==> src/rtl/spram_fifo_ctrl.sv <==
// spram_fifo_ctrl
//   Turns a 2^AW x DW single-port RAM with registered read data into a
//   valid/ready FIFO. Producer writes and consumer reads share the one RAM
//   port through a round-robin arbiter, so at most one RAM operation is
//   issued per cycle. The word presented to the consumer lives in the RAM's
//   own output register; rd_valid tracks whether that register holds an
//   unconsumed word.
//
// Ports
//   clk, rst_n          clock; synchronous active-low reset
//   wr_valid/wr_data    producer stream in
//   wr_ready            producer word accepted this cycle (combinational)
//   rd_valid/rd_data    consumer stream out (rd_data is the RAM data_out)
//   rd_ready            consumer takes the word
//   level               words held in RAM, not counting the output word
//   full, empty         level == depth; nothing stored and nothing presented
//   ram_en, ram_wr_en, ram_address, ram_data_in   RAM port drive
//   ram_data_out        RAM registered read data
module spram_fifo_ctrl #(
  parameter int DW = 8,
  parameter int AW = 4
) (
  input  logic          clk,
  input  logic          rst_n,
  input  logic          wr_valid,
  input  logic [DW-1:0] wr_data,
  output logic          wr_ready,
  output logic          rd_valid,
  output logic [DW-1:0] rd_data,
  input  logic          rd_ready,
  output logic [AW:0]   level,
  output logic          full,
  output logic          empty,
  output logic          ram_en,
  output logic          ram_wr_en,
  output logic [AW-1:0] ram_address,
  output logic [DW-1:0] ram_data_in,
  input  logic [DW-1:0] ram_data_out
);

  localparam logic [AW:0] LEVEL_FULL = {1'b1, {AW{1'b0}}};

  logic [AW-1:0] wr_ptr_q, wr_ptr_d;
  logic [AW-1:0] rd_ptr_q, rd_ptr_d;
  logic [AW:0]   level_q, level_d;
  logic          rd_valid_q, rd_valid_d;
  logic          last_grant_q, last_grant_d;  // 1 = last grant was a write

  logic wr_req, rd_req, grant_wr, grant_rd;

  assign rd_data = ram_data_out;

  always_comb begin
    full  = (level_q == LEVEL_FULL);
    empty = (level_q == '0) && !rd_valid_q;

    wr_req = wr_valid && !full;
    // A read may be issued only when the output register is free or is
    // being emptied this cycle, so the presented word is never overwritten.
    rd_req = (level_q != '0) && (!rd_valid_q || rd_ready);

    // Under contention the side that did not win last time gets the port.
    grant_wr = rst_n && wr_req && (!rd_req || !last_grant_q);
    grant_rd = rst_n && rd_req && (!wr_req || last_grant_q);

    wr_ready    = grant_wr;
    ram_en      = grant_wr || grant_rd;
    ram_wr_en   = grant_wr;
    ram_address = '0;
    ram_data_in = '0;
    if (grant_wr) begin
      ram_address = wr_ptr_q;
      ram_data_in = wr_data;
    end else if (grant_rd) begin
      ram_address = rd_ptr_q;
    end

    wr_ptr_d     = wr_ptr_q;
    rd_ptr_d     = rd_ptr_q;
    level_d      = level_q;
    rd_valid_d   = rd_valid_q;
    last_grant_d = last_grant_q;

    if (grant_wr) begin
      wr_ptr_d     = wr_ptr_q + 1'b1;
      level_d      = level_q + 1'b1;
      last_grant_d = 1'b1;
    end else if (grant_rd) begin
      rd_ptr_d     = rd_ptr_q + 1'b1;
      level_d      = level_q - 1'b1;
      last_grant_d = 1'b0;
    end

    if (grant_rd) begin
      rd_valid_d = 1'b1;
    end else if (rd_ready) begin
      rd_valid_d = 1'b0;
    end

    level    = level_q;
    rd_valid = rd_valid_q;
  end

  always_ff @(posedge clk) begin
    if (!rst_n) begin
      wr_ptr_q     <= '0;
      rd_ptr_q     <= '0;
      level_q      <= '0;
      rd_valid_q   <= 1'b0;
      last_grant_q <= 1'b0;
    end else begin
      wr_ptr_q     <= wr_ptr_d;
      rd_ptr_q     <= rd_ptr_d;
      level_q      <= level_d;
      rd_valid_q   <= rd_valid_d;
      last_grant_q <= last_grant_d;
    end
  end

endmodule
==> config.mk <==
export PLATFORM = asap7
export DESIGN_NAME = spram_fifo_ctrl
export DESIGN_NICKNAME = d
export VERILOG_FILES = /design/src/rtl/spram_fifo_ctrl.sv
export SDC_FILE = /design/constraint.sdc
export NUM_CORES = 1
export LEC_CHECK = 0
export BUFFER_PORTS_ARGS = -buffer_cell BUFx2_ASAP7_75t_R
export CELL_PAD_IN_SITES_DETAIL_PLACEMENT = 1
export CELL_PAD_IN_SITES_GLOBAL_PLACEMENT = 1
export CORE_MARGIN = 3
export CORE_UTILIZATION = 38
export CORNER = TC
export CTS_CLUSTER_DIAMETER = 50
export DETAILED_ROUTE_END_ITERATION = 16
export PLACE_DENSITY_LB_ADDON = 0.1
export REMOVE_ABC_BUFFERS = 1
export SETUP_SLACK_MARGIN = 40.0
export SYNTH_ARGS = -nofsm -noshare
export SYNTH_HDL_FRONTEND = slang
export SYNTH_SLANG_ARGS = --single-unit
==> constraint.sdc <==
# times in ps, capacitances in fF
create_clock -name clk -period 650 [get_ports clk]
set_input_delay 32.5 -clock clk [delete_from_list [all_inputs] [get_ports clk]]
set_output_delay 32.5 -clock clk [all_outputs]
set_load 2 [all_outputs]
; Word level (Yosys, flattened, before mapping)
; Cells that the tools add are included.
; W data, S select, Z words.
[word_totals]
regBits = 15
output_inout_bits = 31
elab_cells = 41
[classes]
n_addsub = 4
eq_ne = 1
n_mux = 9
n_bitwise = 1
n_reduce_logical = 21
[ops]
columns = cell, count
row1 = $mux W5, 2
row2 = $add A4 B1 Y4 const B, 2
row3 = $mux W4, 2
row4 = $mux W8, 1
row5 = $logic_and A1 B1 Y1, 7
row6 = $add A5 B1 Y5 const B, 1
row7 = $eq A5 B5 Y1 const B, 1
row8 = $logic_not A1 Y1, 5
row9 = $logic_not A5 Y1, 1
row10 = $reduce_bool A5 Y1, 1
row11 = $sub A5 B1 Y5 const B, 1
row12 = $logic_or A1 B1 Y1, 4
row13 = $mux W1, 4
row14 = $reduce_bool A2 Y1, 2
row15 = $reduce_and A2 Y1, 1
row16 = $not A1 Y1, 1

; Longest topological paths before layout
; Gate-level depths: netlist of run 1.
[logic_depth]
depth_word = 8
mapped_depth = 12
depth_no_buf = 10

; Worst setup path after synthesis of run 1
; Ideal clock, no wire load.
[synth_timing]
path_kind = reg2reg
from = register level_q[2], in the netlist level[2]
to = register level_q[4], in the netlist level[4]
setup_time_ps = 20.7
t_arrival_ps = 344.7
required_ps = 629.3
path_slack_ps = 284.6
stages_incl_launch_ff = 12
n_path_buf = 1
synth_period_minus_slack_ps = 365.4
path_cell_list = DFFHQNx1 -> AND5x2 -> NOR3x2 -> OR2x2 -> BUFx12f -> INVx6 -> FAx1 -> INVx1 -> OR3x1 -> NOR3x1 -> OR4x1 -> NAND2x1
[synth_rtl]
columns = element, line_no
row1 = start: declaration, 45  ; logic [AW:0] level_q, level_d;
row2 = start signal: assignment, 114  ; level_q <= level_d;
row3 = $eq A5 B5 Y1 / $reduce_bool A5 Y1 (equally long branches), "54, 60"
row4 = $logic_not A1 Y1 / $logic_and A1 B1 Y1 (equally long branches), "57, 60"
row5 = $logic_and A1 B1 Y1 / $logic_not A1 Y1 (equally long branches), "57, 63"
row6 = $logic_and A1 B1 Y1 / $logic_or A1 B1 Y1 (equally long branches), 63  ; grant_wr = rst_n && wr_req && (!rd_req || !last_grant_q);
row7 = $logic_and A1 B1 Y1 *, 63
row8 = named net ram_wr_en, 35  ; output logic ram_wr_en,
row9 = $mux W5 / $reduce_bool A2 Y1 (equally long branches), --
; The timed path passes the listed nets; every way through them passes the cells marked *. The select of a mux whose other input is x is not followed.
; A chain may end at the register's enable or synchronous reset.

; Worst setup path in the final report of run 1
[layout_timing]
from = register level_q[3], in the netlist level[3]
to = register level_q[3], in the netlist level[3]
[layout_between]
elab_chain_len = 7
[layout_rtl]
columns = element
row1 = branches (longest 7 deep; another with $sub A5 B1 Y5)
; Several ways; the timed one is not identified. The select of a mux whose other input is x is not followed.

==> summary.txt, run 1 <==
Outcome
  – Status: finished clean

Floorplanning
  – Core Area: 34.3 um2
  – Boundary Pins: 51
  – Die height: 12.1 um
  – Num rows: 21
  – Starting density of the core: 41.5%
  – Die Wd: 12.1 um
  – Full die area: 147 um2

Clock network
  – Clock Path Buffers: 2
  – Clock sinks: 15
  – Clock Tree Root: BUFx2
  – H-tree depth: 1
  – Worst-Skew Late Latency: 45 ps
  – CTS Buf Count: 3
  – Setup Fix Bufs, Post-CTS: 0
  – Post-CTS resize count: 0
  – Worst-path clk slew: 31 ps
  – CTS tree: done
  – Hold-fix buffers, CTS: 0

Layout
  – Layout fillers: 239
  – Net count, final: 162
  – Area delta synth->final: 21.0%
  – Share of cells above drive strength 1: 48.9%
  – # diodes: 0
  – Final Non-Filler Cells: 181
  – Commonest cells after routing, fill and taps aside: BUFx2, DFFHQNx1, AND2x2, INVx1, NAND2x1
  – Most common cell after layout, fill and taps aside: BUFx2

Worst hold path
  – Hold Path Origin: rst_n
  – WHS Endpoint: wr_ptr_q[0]
  – Hold depth: 2
  – HP Class: in2reg

STA
  – Total negative slack: 0 ps
  – RSZ-0062 raised after global routing: false
  – Final hold slack: 26.2 ps
  – Final worst setup slack: 263 ps
  – Fmax: 2580 MHz
  – Max Clock Skew: 4.32 ps
  – Post-route clock period utilization: 59.6%
  – Fin. Hold Viols: 0
  – Slew @ Worst Pin: 69.6 ps
  – Rel. slew slack: 78.2%
  – Final Setup Violations: 0
  – Slew Limit Fails: 0
  – Fin crit period: 387 ps

Synthesis
  – Ys Warns: 1
  – Area share of the largest cell type after synthesis: 30.7%
  – Synth area leader: DFFHQNx1
  – Post-Syn Area: 14.2 um2
  – Synth Area per Inst: 0.125 um2
  – Mapped Cells: 114
  – Netlist cell types: 30
  – Part of the Yosys area used for sequential elements: 30.7%
  – Yosys reg bits: 15
  – Synth top area cells: DFFHQNx1, AND2x2, BUFx2

Worst setup path
  – Crit path largest cell delay: 77 ps
  – CP most frequent cell: FAx1
  – FF-to-FF path depth: 9
  – Required time of the critical path: 693 ps
  – FF-to-FF End: level[3]
  – R2R Path Start: level[3]
  – Startpoint Class: flip-flop
  – Max FO, Critical Path: 12
  – Crit end category: flip-flop
  – Flop-to-flop setup slack: 263 ps
  – CP max stage cell: DFFHQNx1
  – CP top delay family: simple AND/OR/NAND/NOR gates
  – Setup CP Type: reg2reg
  – CP bufs+invs: 2
  – Crit path arrival time: 430 ps
  – Critical-path cell list: AND5x2 > NOR3x2 > OR2x2 > INVx6 > FAx1 > FAx1 > INVx1 > AND4x1 > OR4x2

Pwr
  – Internal power: 82.4 uW
  – Total power: 141 uW
  – Sw Share: 41.4%
  – Static leakage: 0.0146 uW
  – Clock power share: 14.7%
  – Switch Pwr: 58.2 uW
  – Combinational share of power: 51.0%
  – Sequential Power Share: 34.3%
  – VDD IR max: 1630 uV
  – PD cells: 8170 nW/um2

Drt
  – Initial drt markers: 12
  – WL final: 367 um
  – Remaining DRCs: 0
  – Per-cell routed wire length: 2.03 um
  – Final ANT Viol Nets: 0
  – Via density: 5.91
  – TritonRoute pass-1 iters: 2
  – DR vias: 1069

Placement
  – Port buffer count: 34
  – Final GP Congestion: 0.478
  – Dpl hpwl: 313 um
  – DP Worst Slack: 262 ps
  – Placed Cells: 177

GRT
  – All-Layer GR Usage: 2.94%
  – M4 Track Usage GR: 1.99%
  – Number of global-route vias before repair: 1062
  – Grt ovf: 0
  – Global-route wire length before repair: 552 um
  – M2 usage: 5.00%
  – Most Crowded Layer GR: M3
  – GR M3 Demand/Resource: 5.45%
  – Largest net degree at the start of global routing: 20

Flow run
  – Max cap viols: 0
==> how the worst max path moves through the flow <==
stage               slack [ps]      from        to  cells after the start
global route               246  level[3]  level[3]                      9
finish                     263  level[3]  level[3]                      9
floorplan                  278  level[2]  level[4]                     10
CTS                        262  level[0]  level[3]                      9
global placement           267  level[0]  level[4]                     10
detailed placement         262  level[0]  level[4]                     10
==> routing by layer <==
layer,share of wire (%),vias to the layer above,wire length (um)
M2,33,551,120
M4,10,33,37
M6,0.82,0,3
M3,45,57,164
M5,11,8,41
M7,0,-,0
M1,-,420,-
==> stage by stage <==
stage / area [um2] / utilization, %
after floorplan: 13.1 / -
after global placement: 16.8 / 49.0
after detailed placement: 16.8 / 49.0
after CTS: 17.2 / 50.2
after global routing: 17.2 / 50.2
final: 17.2 / 50.2
==> state kept, by name, indices dropped and copies added (netlist names) <==
name and cells:
last_grant_q 1, level 5, wr_ptr_q 4, rd_ptr_q 4, rd_valid 1
==> layout make-up <==
cell class                 instances  area (um2)  area share [%]
multi-input combinational         73        8.06            46.8
clock buffer                       4       0.423            2.46
sequential                        15        4.37            25.4
inverter                          13       0.656            3.81
tap                               42        1.22            7.11
timing repair buffer              34        2.48            14.4
==> Yosys cell counts <==
| cell | instances |
|---|---|
| AND2x2 | 14 |
| NAND2x1 | 9 |
| NOR3x1 | 1 |
| BUFx12f | 1 |
| AND4x2 | 1 |
| AND4x1 | 4 |
| NOR2x1 | 2 |
| NOR3x2 | 1 |
| INVx2 | 1 |
| OR2x2 | 3 |
| AOI21x1 | 1 |
| DFFHQNx1 | 15 |
| OAI21x1 | 3 |
| INVx1 | 11 |
| OA211x2 | 2 |
| AO21x1 | 4 |
| OR4x2 | 1 |
| AND5x2 | 1 |
| OR5x1 | 1 |
| FAx1 | 2 |
| OR3x1 | 4 |
| BUFx2 | 12 |
| OAI22x1 | 3 |
| AO21x2 | 1 |
| AND3x1 | 6 |
| INVx6 | 1 |
| AOI211x1 | 1 |
| XOR2x2 | 4 |
| OR4x1 | 3 |
| AND5x1 | 1 |
==> power by group through the flow <==
stage / Combinational [uW] / Sequential (uW) / Clock (uW)
after floorplan: 55.2 / 48.5 / 0
after global placement: 72.6 / 49.6 / 0
after detailed placement: 72.9 / 49.7 / 0
after CTS: 73.0 / 48.4 / 20.7
after global routing: 76.2 / 49.0 / 21.8
final: 71.7 / 48.3 / 20.7
==> logic make-up (layout without fill, tap and decap cells) <==
group | after synthesis | after routing | share of synthesized area [%]
and+or+nand+nor | 52 | 52 | 36.9
buffers and inverters | 26 | 51 | 12.6
AOI/OAI and AO/OA | 15 | 15 | 12.4
DFF | 15 | 15 | 30.7
xor gates and xnor gates | 4 | 4 | 4.51
adders and majority gates | 2 | 2 | 2.87
No activity file was read; power rests on OpenSTA's default activity.
==> run 2, diff against run 1 <==
CORE_UTILIZATION = 32   (was 38)
clock period = 330 ps   (was 650 ps; I/O delays follow)
==> run 2 against run 1 <==
Compared with the run above:
- clock power is 98% higher
- cell count rose by 17%
- worst hold slack got worse by 11 ps
- maximum frequency rose by 21%
- sequential share of layout area decreased by 4.2 points
- clock-buffer cell count is the same
- largest cell class unchanged
- largest power group unchanged
- highest routed layer unchanged
==> summary.txt, run 2 (synthesis gave the netlist of run 1 again) <==
Worst setup path
  – CP most frequent cell: FAx1
  – Crit end category: flip-flop
  – Startpoint Class: flip-flop
  – CP top delay family: simple AND/OR/NAND/NOR gates
  – CP max stage cell: DFFHQNx1
  – Crit path arrival time: 364 ps (-66 ps)
  – Required time of the critical path: 374 ps (-319 ps)
  – CP bufs+invs: 2 (unchanged)
  – Crit path largest cell delay: 64 ps (-12 ps)
  – Setup CP Type: reg2reg
  – Max FO, Critical Path: 3 (-9)
  – Critical-path cell list: AND5x2 > NOR3x2 > OR2x6 > INVx6 > FAx1 > FAx1 > INVx1 > AND4x1 > OR4x2

STA
  – Fin. Hold Viols: 0 (unchanged)
  – Slew @ Worst Pin: 58.2 ps (-11.4 ps)
  – Max Clock Skew: 3.76 ps (-0.564 ps)
  – Fmax: 3120 MHz (+21%)
  – Post-route clock period utilization: 97.0% (+37 points)
  – Total negative slack: 0 ps (unchanged)
  – Final worst setup slack: 9.87 ps (-253 ps)
  – Fin crit period: 320 ps (-67.2 ps)
  – Rel. slew slack: 81.8% (+3.6 points)
  – Slew Limit Fails: 0 (unchanged)
  – Final Setup Violations: 0 (unchanged)
  – RSZ-0062 raised after global routing: true

Worst hold path
  – HP Class: in2reg

Floorplanning
  – Full die area: 160 um2 (+9.3%)
  – Die Wd: 12.7 um (+4.5%)
  – Boundary Pins: 51 (unchanged)
  – Die height: 12.7 um (+4.5%)
  – Core Area: 41.2 um2 (+20%)
  – Starting density of the core: 34.5% (-7.0 points)
  – Num rows: 23 (+9.5%)

Pwr
  – Static leakage: 0.0210 uW (+43%)
  – VDD IR max: 4570 uV (+180%)
  – PD cells: 16800 nW/um2 (+110%)
  – Total power: 348 uW (+150%)

Clock network
  – Clock Path Buffers: 2 (unchanged)
  – Worst-Skew Late Latency: 45 ps (about the same)
  – Clock sinks: 15 (unchanged)
  – H-tree depth: 1 (unchanged)
  – Clock Tree Root: BUFx2
  – CTS tree: done
  – Worst-path clk slew: 31 ps (about the same)
  – Hold-fix buffers, CTS: 0 (unchanged)
  – CTS Buf Count: 3 (unchanged)

Placement
  – Final GP Congestion: 0.489 (+2.3%)
  – Placed Cells: 195 (+10%)
  – Dpl hpwl: 342 um (+9.5%)
  – DP Worst Slack: -0.443 ps (-262 ps)
  – Port buffer count: 34 (unchanged)

GRT
  – Global-route wire length before repair: 635 um (+15%)
  – Number of global-route vias before repair: 1238 (+17%)
  – Largest net degree at the start of global routing: 19 (-5.0%)
  – All-Layer GR Usage: 3.12% (+0.18 points)
  – Grt ovf: 0 (unchanged)

Drt
  – TritonRoute pass-1 iters: 2 (unchanged)
  – Per-cell routed wire length: 1.96 um (-3.5%)
  – Remaining DRCs: 0 (unchanged)
  – DR vias: 1173 (+9.7%)
  – Initial drt markers: 40 (+28)
  – Final ANT Viol Nets: 0 (unchanged)
  – WL final: 415 um (+13%)
  – Via density: 5.53 (-6.3%)

Layout
  – Area delta synth->final: 45.3%
  – # diodes: 0 (unchanged)
  – Net count, final: 189 (+17%)
  – Share of cells above drive strength 1: 59.6% (+11 points)
  – Most common cell after layout, fill and taps aside: BUFx3
  – Commonest cells after routing, fill and taps aside: BUFx3, BUFx2, DFFHQNx1, AND2x2, INVx1
  – Max reg flops: 5 (unchanged)
  – Final Non-Filler Cells: 212 (+17%)

Outcome
  – Status: finished clean

Flow run
  – Max cap viols: 0 (unchanged)
## run 2: final cells by class
cell class	instances	area [um2]
well taps	46	1.34
flip-flops and latches	15	4.37
repair buffers	61	5.58
clock buffers	4	0.423
fillers	293	20.6
multi-input cells	73	8.28
inverters	13	0.671
## run 2: worst min-delay path, cell delays in order
cell and delay [ps]:
BUFx2 18, INVx1 8, AO21x1 17, AOI211x1 17
## run 2: what timing repair did
item,in CTS,in global routing
endpoints found under the setup margin,18,19
setup buffers,8,4
gates resized for setup,26,8
pin swaps,18,14
cloned,1,0
## run 2: worst paths after layout
path,slack (ps),cells past startpoint,from,to
min,15,4,wr_valid,last_grant_q
min reg2reg,68,2,wr_ptr_q[0],wr_ptr_q[0]
max,10,9,level[2],level[3]
max reg2reg,10,9,level[2],level[3]
## run 2: per-layer routing
layer	vias to the layer above	share of wire (%)	wire length (um)	track usage, %
M1	474	-	-	-
M2	594	33	139	5.64
M3	49	45	188	5.88
M4	48	8.2	34	1.44
M5	8	12	50	2.18
M6	0	0.72	3	0.370
M7	-	0	0	0
## run 2: stage by stage
step                hold slack (ps)  area (um2)  util (%)
finish                         14.8        20.7      50.1
global route                   18.8        20.7      50.1
CTS                            14.4        19.9      48.3
detailed placement             33.1        18.1      44.0
global placement               33.1        18.1      44.0
floorplan                      18.4        13.1         -
## run 2: report_power, final
part / leakage, uW / switching [uW] / internal (uW)
logic: 0.0171 / 97.9 / 121
clock network: 0.000512 / 18.9 / 22.0
registers: 0.00335 / 12.5 / 75.8
total: 0.0210 / 129 / 218
